[src/rtl/astro_game_ctrl.sv]
// astro_game_ctrl
// Game sequencer for Astro Barrier. Generates the game-tick strobe, grants the single
// bullet against a per-level shot budget, tracks level and BCD score, and steps through
// idle / play / level-clear / done.
//
// state   | meaning
// --------+-------------------------------------------------------------
// QI      | idle, waiting for the start switch
// QGAME_1 | play: fire arbitration and hit scoring active
// QGAME_2 | level clear intermission, counts CLEAR_HOLD game ticks
// QDONE   | game over, outputs frozen until start is dropped

module astro_game_ctrl #(
    parameter int TICK_DIV        = 2097152,
    parameter int SHOTS_PER_LEVEL = 8,
    parameter int NUM_LEVELS      = 3,
    parameter int CLEAR_HOLD      = 64
) (
    input  logic       board_clk,
    input  logic       reset,
    input  logic       start,
    input  logic       fire_req,
    input  logic       bullet_active,
    input  logic       hit_pulse,
    input  logic       all_hit,
    output logic       game_tick,
    output logic       level_load,
    output logic       fire_grant,
    output logic [1:0] state,
    output logic [1:0] level,
    output logic [3:0] shots_left,
    output logic [7:0] score_bcd,
    output logic       won
);

    localparam logic [1:0] QI      = 2'b00;
    localparam logic [1:0] QGAME_1 = 2'b01;
    localparam logic [1:0] QGAME_2 = 2'b10;
    localparam logic [1:0] QDONE   = 2'b11;

    localparam int CNT_W  = $clog2(TICK_DIV);
    localparam int HOLD_W = $clog2(CLEAR_HOLD + 1);

    localparam logic [CNT_W-1:0]  TICK_LAST  = CNT_W'(TICK_DIV - 1);
    localparam logic [HOLD_W-1:0] HOLD_LAST  = HOLD_W'(CLEAR_HOLD - 1);
    localparam logic [3:0]        SHOTS_INIT = 4'(SHOTS_PER_LEVEL);
    localparam logic [1:0]        LAST_LEVEL = 2'(NUM_LEVELS - 1);

    // synchroniser and edge-detect flops
    logic start_s1_q, start_s2_q;
    logic fire_s1_q, fire_s2_q, fire_s3_q;
    logic bullet_prev_q;

    // tick generator
    logic [CNT_W-1:0] tick_cnt_q;
    logic             tick_w;

    // sequencer state
    logic [1:0]        state_q,      state_d;
    logic [1:0]        level_q,      level_d;
    logic [3:0]        shots_q,      shots_d;
    logic [7:0]        score_q,      score_d;
    logic              won_q,        won_d;
    logic              inflight_q,   inflight_d;
    logic [HOLD_W-1:0] hold_q,       hold_d;
    logic              level_load_q, level_load_d;
    logic              fire_grant_q, fire_grant_d;

    // decoded conditions
    logic start_sync;
    logic fire_edge;
    logic bullet_fall;
    logic fire_ok;
    logic out_of_shots;

    // Increment a two-digit BCD value, saturating at 99.
    function automatic logic [7:0] bcd_inc(input logic [7:0] v);
        logic [7:0] r;
        r = v;
        if (v != 8'h99) begin
            if (v[3:0] == 4'd9) begin
                r = {v[7:4] + 4'd1, 4'd0};
            end else begin
                r = {v[7:4], v[3:0] + 4'd1};
            end
        end
        return r;
    endfunction

    // Two-flop synchronisers for the switch and button, plus history flops for edge detect.
    always_ff @(posedge board_clk or posedge reset) begin
        if (reset) begin
            start_s1_q    <= 1'b0;
            start_s2_q    <= 1'b0;
            fire_s1_q     <= 1'b0;
            fire_s2_q     <= 1'b0;
            fire_s3_q     <= 1'b0;
            bullet_prev_q <= 1'b0;
        end else begin
            start_s1_q    <= start;
            start_s2_q    <= start_s1_q;
            fire_s1_q     <= fire_req;
            fire_s2_q     <= fire_s1_q;
            fire_s3_q     <= fire_s2_q;
            bullet_prev_q <= bullet_active;
        end
    end

    assign start_sync   = start_s2_q;
    assign fire_edge    = fire_s2_q & ~fire_s3_q;
    assign bullet_fall  = bullet_prev_q & ~bullet_active;
    assign out_of_shots = (shots_q == 4'd0);
    assign fire_ok      = fire_edge & ~bullet_active & ~inflight_q & ~out_of_shots;

    // Free-running tick counter; the strobe is the terminal count itself, so it is low in reset.
    always_ff @(posedge board_clk or posedge reset) begin
        if (reset) begin
            tick_cnt_q <= '0;
        end else if (tick_w) begin
            tick_cnt_q <= '0;
        end else begin
            tick_cnt_q <= tick_cnt_q + CNT_W'(1);
        end
    end

    assign tick_w = (tick_cnt_q == TICK_LAST);

    // Next-state and datapath-control decisions for the sequencer.
    always_comb begin
        state_d      = state_q;
        level_d      = level_q;
        shots_d      = shots_q;
        score_d      = score_q;
        won_d        = won_q;
        inflight_d   = inflight_q;
        hold_d       = hold_q;
        level_load_d = 1'b0;
        fire_grant_d = 1'b0;

        // a bullet that has landed frees the single bullet slot in any state
        if (bullet_fall) begin
            inflight_d = 1'b0;
        end

        case (state_q)
            QI: begin
                if (start_sync) begin
                    state_d      = QGAME_1;
                    level_d      = 2'd0;
                    shots_d      = SHOTS_INIT;
                    score_d      = 8'h00;
                    won_d        = 1'b0;
                    inflight_d   = 1'b0;
                    level_load_d = 1'b1;
                end
            end

            QGAME_1: begin
                if (hit_pulse) begin
                    score_d = bcd_inc(score_q);
                end
                if (!start_sync) begin
                    state_d = QI;
                end else if (all_hit) begin
                    state_d = QGAME_2;
                    hold_d  = '0;
                end else if (out_of_shots && !inflight_q && !bullet_active) begin
                    state_d = QDONE;
                    won_d   = 1'b0;
                end else if (fire_ok) begin
                    // grant, budget decrement and slot claim land together
                    fire_grant_d = 1'b1;
                    shots_d      = shots_q - 4'd1;
                    inflight_d   = 1'b1;
                end
            end

            QGAME_2: begin
                if (!start_sync) begin
                    state_d = QI;
                end else if (tick_w) begin
                    if (hold_q == HOLD_LAST) begin
                        if (level_q == LAST_LEVEL) begin
                            state_d = QDONE;
                            won_d   = 1'b1;
                        end else begin
                            state_d      = QGAME_1;
                            level_d      = level_q + 2'd1;
                            shots_d      = SHOTS_INIT;
                            inflight_d   = 1'b0;
                            level_load_d = 1'b1;
                        end
                    end else begin
                        hold_d = hold_q + HOLD_W'(1);
                    end
                end
            end

            default: begin
                if (!start_sync) begin
                    state_d = QI;
                end
            end
        endcase
    end

    // Sequencer registers; reset clears everything, including any pending pulse.
    always_ff @(posedge board_clk or posedge reset) begin
        if (reset) begin
            state_q      <= QI;
            level_q      <= 2'd0;
            shots_q      <= 4'd0;
            score_q      <= 8'h00;
            won_q        <= 1'b0;
            inflight_q   <= 1'b0;
            hold_q       <= '0;
            level_load_q <= 1'b0;
            fire_grant_q <= 1'b0;
        end else begin
            state_q      <= state_d;
            level_q      <= level_d;
            shots_q      <= shots_d;
            score_q      <= score_d;
            won_q        <= won_d;
            inflight_q   <= inflight_d;
            hold_q       <= hold_d;
            level_load_q <= level_load_d;
            fire_grant_q <= fire_grant_d;
        end
    end

    assign game_tick  = tick_w;
    assign level_load = level_load_q;
    assign fire_grant = fire_grant_q;
    assign state      = state_q;
    assign level      = level_q;
    assign shots_left = shots_q;
    assign score_bcd  = score_q;
    assign won        = won_q;

endmodule

[config.mk]
export PLATFORM = asap7
export DESIGN_NAME = astro_game_ctrl
export DESIGN_NICKNAME = d
export VERILOG_FILES = /design/src/rtl/astro_game_ctrl.sv
export SDC_FILE = /design/constraint.sdc
export NUM_CORES = 1
export LEC_CHECK = 0
export ABC_AREA = 1
export BUFFER_PORTS_ARGS = -buffer_cell BUFx2_ASAP7_75t_R
export CORE_ASPECT_RATIO = 2
export CORE_MARGIN = 1.5
export CORE_UTILIZATION = 52
export CORNER = TC
export CTS_CLUSTER_DIAMETER = 50
export DETAILED_ROUTE_END_ITERATION = 7
export PLACE_DENSITY = 0.84
export SLEW_MARGIN = 20
export SYNTH_ARGS = -nofsm -noshare
export SYNTH_HDL_FRONTEND = slang
export SYNTH_SLANG_ARGS = --single-unit
[constraint.sdc]
# times in ps, capacitances in fF
create_clock -name board_clk -period 396 [get_ports board_clk]
set_clock_uncertainty 10 [all_clocks]
set_input_delay 59.4 -clock board_clk [delete_from_list [all_inputs] [get_ports board_clk]]
set_output_delay 59.4 -clock board_clk [all_outputs]
set_load 2 [all_outputs]
# Yosys cells after proc, flatten, opt, wreduce, memory -nomap -nowiden
# Index checks and enable logic that the tools add are counted.
# word_totals
reg_bits,54
output_inout_bits,20
# classes
add_sub_neg,6
eq_ne,27
n_mux,69
n_bitwise,9
n_reduce_logical,17
# op_table
op,count
$mux 4,9
$mux 7,5
$mux 8,4
$ne 2x2->1 const B,16
$mux 1,28
$mux 2,14
$add 21x1->21 const B,1
$eq 21x21->1 const B,1
$mux 21,1
$pmux 8 s2,1
$pmux 7 s2,1
$pmux 4 s3,1
$reduce_and 6->1,2
$reduce_and 10->1,1
$reduce_and 5->1,2
$reduce_and 9->1,1
$add 4x1->4 const B,2
$ne 8x8->1 const B,1
$add 7x1->7 const B,1
$eq 7x6->1 const B,1
$ne 3x3->1 const B,2
$pmux 1 s3,2
$pmux 2 s3,1
$reduce_bool 2->1,3
other kinds (17),27

# Depth between registers and ports, before layout
# depth
word_depth,10
depth_mapped,11
depth_no_buf,9

# Least setup slack after synthesis
# No wires, ideal clock.
# synth_path
path_type,register -> register
start,register tick_cnt_q[0]
end,register level_q[0] (netlist: level[0])
setup_time_ps,23.1
arrival_ps,267.6
path_slack_ps,95.4
path_stages_with_launch,10
path_buffers,0
period_less_slack_ps,300.6
path_cell_list,DFFASRHQNx1 > NOR2x2 > NAND2x2 > NOR2x2 > NAND2x2 > NOR2x2 > NAND2x1 > OAI21x1 > AO21x1 > NAND2x1
# synth_between
elab_chain_len,3
# synth_rtl
item,line_no,text
from (decl),55,logic [CNT_W-1:0] tick_cnt_q;
from (signal assigned),122,tick_cnt_q <= tick_cnt_q + CNT_W'(1);
$eq 21x21->1,126,assign tick_w = (tick_cnt_q == TICK_LAST);
$ne 2x2->1 (no source line),n/a,
$reduce_and 6->1 (no source line),n/a,
to (signal assigned),221,level_q <= level_d;
to (decl),60,"logic [1:0] level_q, level_d;"
# Every way passes these cells.
# A chain may end at the register's enable or synchronous reset.

# Worst setup path after layout
# layout_path
start,register tick_cnt_q[0]
end,output port game_tick
# layout_between
elab_chain_len,1
# layout_rtl
item,line_no,text
$eq 21x21->1,126,
to (decl),26,"output logic game_tick,"
# Every way passes these cells.

==> flow_summary.yaml <==
timing:
  final-hold-violation-count: 0
  tns_ps: 0
  timing.final.crit_share_pct: 95.2
  rsz0062_at_grt: "false"
  report.final.slew_viol_count: 0
  worstMarginPinSlew_ps: 242
  setup_viol: 0
  fin_crit_ps: 377
  max_freq_ghz: 2.65
  max-slew-margin-rel_pct: 24.2
setup_path:
  worstSetupPathType: "flip-flop to output pin"
  critPathCaptureType: "output pin"
  crit_path_start_kind: "flip-flop"
  worstPathArrival_ps: 308
  cpPeakStageDelay_ps: 72
  worstPathRequired_ps: 327
  crit_chain: "NOR2x2 > NAND2x2 > NOR2x2 > NAND2x2 > NOR2x2 > NAND2x2 > INVx1 > BUFx2"
  crit_path_top_delay_cell: "DFFASRHQNx1"
  cp_max_fo: 7
logic_synthesis:
  synth-seq-cells: 54
  synth_most_common_cell: "DFFASRHQNx1"
  yosys_warnings: 1
  synthArstFlopShare_pct: 100
  synth_cell_types: 31
  synthTopCellsByArea: "DFFASRHQNx1, NOR2x1, XOR2x2"
  syn_area_per_cell_um2: 0.145
  ys_seq_area_share_pct: 44.6
  netlist_top_cells_count: "DFFASRHQNx1, INVx1, NOR2x1"
  syn-instance-count: 316
  synth_top_area_share_pct: 44.6
  synth_flop_cell: "DFFASRHQNx1"
  synth.largest_area_cell: "DFFASRHQNx1"
  synth_area_um2: 45.9
run_status:
  status: "finished clean"
place:
  routabilityCongestion: 0.506
  numPortBuffers: 26
  hpwl_um: 556
  dpl_cell_area_um2: 52.3
detailed_routing:
  viasPerCell: 5.54
  postRouteAntennaNets: 0
  route.m4.wl_um: 39
  wl_m3_um: 404
  drt_iter0_drc: 9
  drc: 0
  route.detailed.wl_per_inst_um: 1.42
  m2Wirelength_um: 248
  drt-pass1-iter-count: 2
  wirelength_um: 710
  num_vias: 2775
clock_network:
  cts_buffers: 5
  clk_latency_ps: 60
  cts_tree: "built"
  cts_sinks: 54
  clk_pin_slew_worst_paths_ps: 30
  cts_buffer_depth: 2
  htreeDepth: 2
  root_buffer: "BUFx4"
power_and_ir_drop:
  leakagePower_nw: 36.9
  ir_drop_mv: 3.18
  power_density_mw_per_mm2: 9310
global_routing:
  grt_pass1_wl_um: 1220
  grt_usage_pct: 5.94
  grt_pass1_vias: 2818
  globalRoute.totalOverflow: 0
  grt_max_degree: 55
floorplanning:
  rows: 48
  io_pins: 27
  die_area_um2: 157
  die_h_um: 16.3
  core_area_um2: 85.4
  floorplan.initialDensity_pct: 53.7
  die_w_um: 9.64
finish:
  final_area_um2: 53.7
  area.growth.synth_to_final_pct: 17.0
  diodes: 0
  drive_gt1_share_pct: 28.1
  layout.nets: 411
hold_path:
  hold_path_class: "primary input to flip-flop"
run:
  drv_cap: 0
## sequential cells by signal, indices dropped and copies added, names as in the netlist
| signal | flops |
|---|---|
| tick_cnt_q | 21 |
| score_bcd | 8 |
| hold_q | 7 |
| shots_left | 4 |
| level | 2 |
| state | 2 |
| bullet_prev_q | 1 |
| fire_grant | 1 |
| fire_s1_q | 1 |
| fire_s2_q | 1 |
| fire_s3_q | 1 |
| inflight_q | 1 |
| level_load | 1 |
| start_s1_q | 1 |
| start_s2_q | 1 |
| won | 1 |
## critical path: cells and delay by family, from the launching register on
kind / cells / cell delay [ps]
buffers and inverters: 2 / 33
AND/OR/NAND/NOR: 6 / 140
flip-flops: 1 / 72
## cell families after synthesis
logic type | count (synthesis) | synth area share, %
compound gates | 60 | 14.4
simple gates | 121 | 26.6
other cells | 1 | 0.0954
xor+xnor | 20 | 6.99
buf+inv | 60 | 7.28
flops | 54 | 44.6
## power by group
part / internal, mW / switching (mW) / total (mW)
registers: 0.138 / 0.0315 / 0.170
logic: 0.0940 / 0.146 / 0.240
clock network: 0.0377 / 0.0522 / 0.0899
## cells in the final DEF (no fill, tap or decap)
master,n
AOI21x1,10
AOI211x1,1
OAI21x1,22
NAND2x2,5
NOR2x1,33
INVx5,1
NAND2x1,30
XNOR2x2,2
OA211x2,2
OR4x2,1
OA21x2,11
AND3x1,7
AO21x1,12
TIEHIx1,54
BUFx4,5
INVx2,4
BUFx2,31
BUFx3,5
OAI22x1,2
AND2x2,18
XOR2x2,18
AND2x4,2
BUFx10,1
OR3x1,5
NAND3x1,10
INVx6,1
NOR2x2,7
INVx1,48
NOR3x1,1
AND4x1,2
DFFASRHQNx1,54
## per-layer routing
layer,GRT usage (%),vias up,share of wire [%]
M2,11.0,1573,35
M1,-,1102,-
M5,1.85,0,2.5
M6,0,0,0
M7,0,-,0
M3,13.8,82,57
M4,1.71,18,5.5
## path summary, 6_finish.rpt
path	from	end	slack (ps)	depth (start not counted)
worst max register to register	tick_cnt_q[0]$_DFF_PP0_	hold_q[5]$_DFFE_PP0P_	65	9
worst min register to register	fire_s1_q$_DFF_PP0_	fire_s2_q$_DFF_PP0_	32	1
worst max-delay path	tick_cnt_q[0]$_DFF_PP0_	game_tick	19	8
min in group asynchronous	reset	tick_cnt_q[2]$_DFF_PP0_	39	2
worst min-delay path	fire_req	fire_s1_q$_DFF_PP0_	4	2
max in group asynchronous	reset	tick_cnt_q[4]$_DFF_PP0_	287	2
## metrics by stage
step	utilization (%)	std cells	power [mW]	hold WS [ps]	worst slack, ps
floorplan	-	369	0.383	36.6	95.4
global placement	61.2	487	0.411	36.6	72.3
detailed placement	61.2	487	0.414	37.0	64.4
CTS	62.5	498	0.503	1.77	1.02
global route	62.9	501	0.520	0.832	3.65
finish	62.9	501	0.500	3.71	19.0
## repair_timing
action,CTS,global route
hold buffers,3,1
gates resized for setup,0,1
setup endpoints to repair,0,1
setup buffers,0,2
endpoints found under the hold margin,3,1
## cell type report
type,count,area (um^2)
clock buffer,7,0.787
clock inverter,1,0.102
fill,492,31.7
inverter,53,2.45
multi-input combinational,201,22.1
sequential,54,20.5
tap,96,2.80
tie,54,2.36
timing repair buffer,35,2.62
Note: power is estimated with default switching activity, not from simulation.
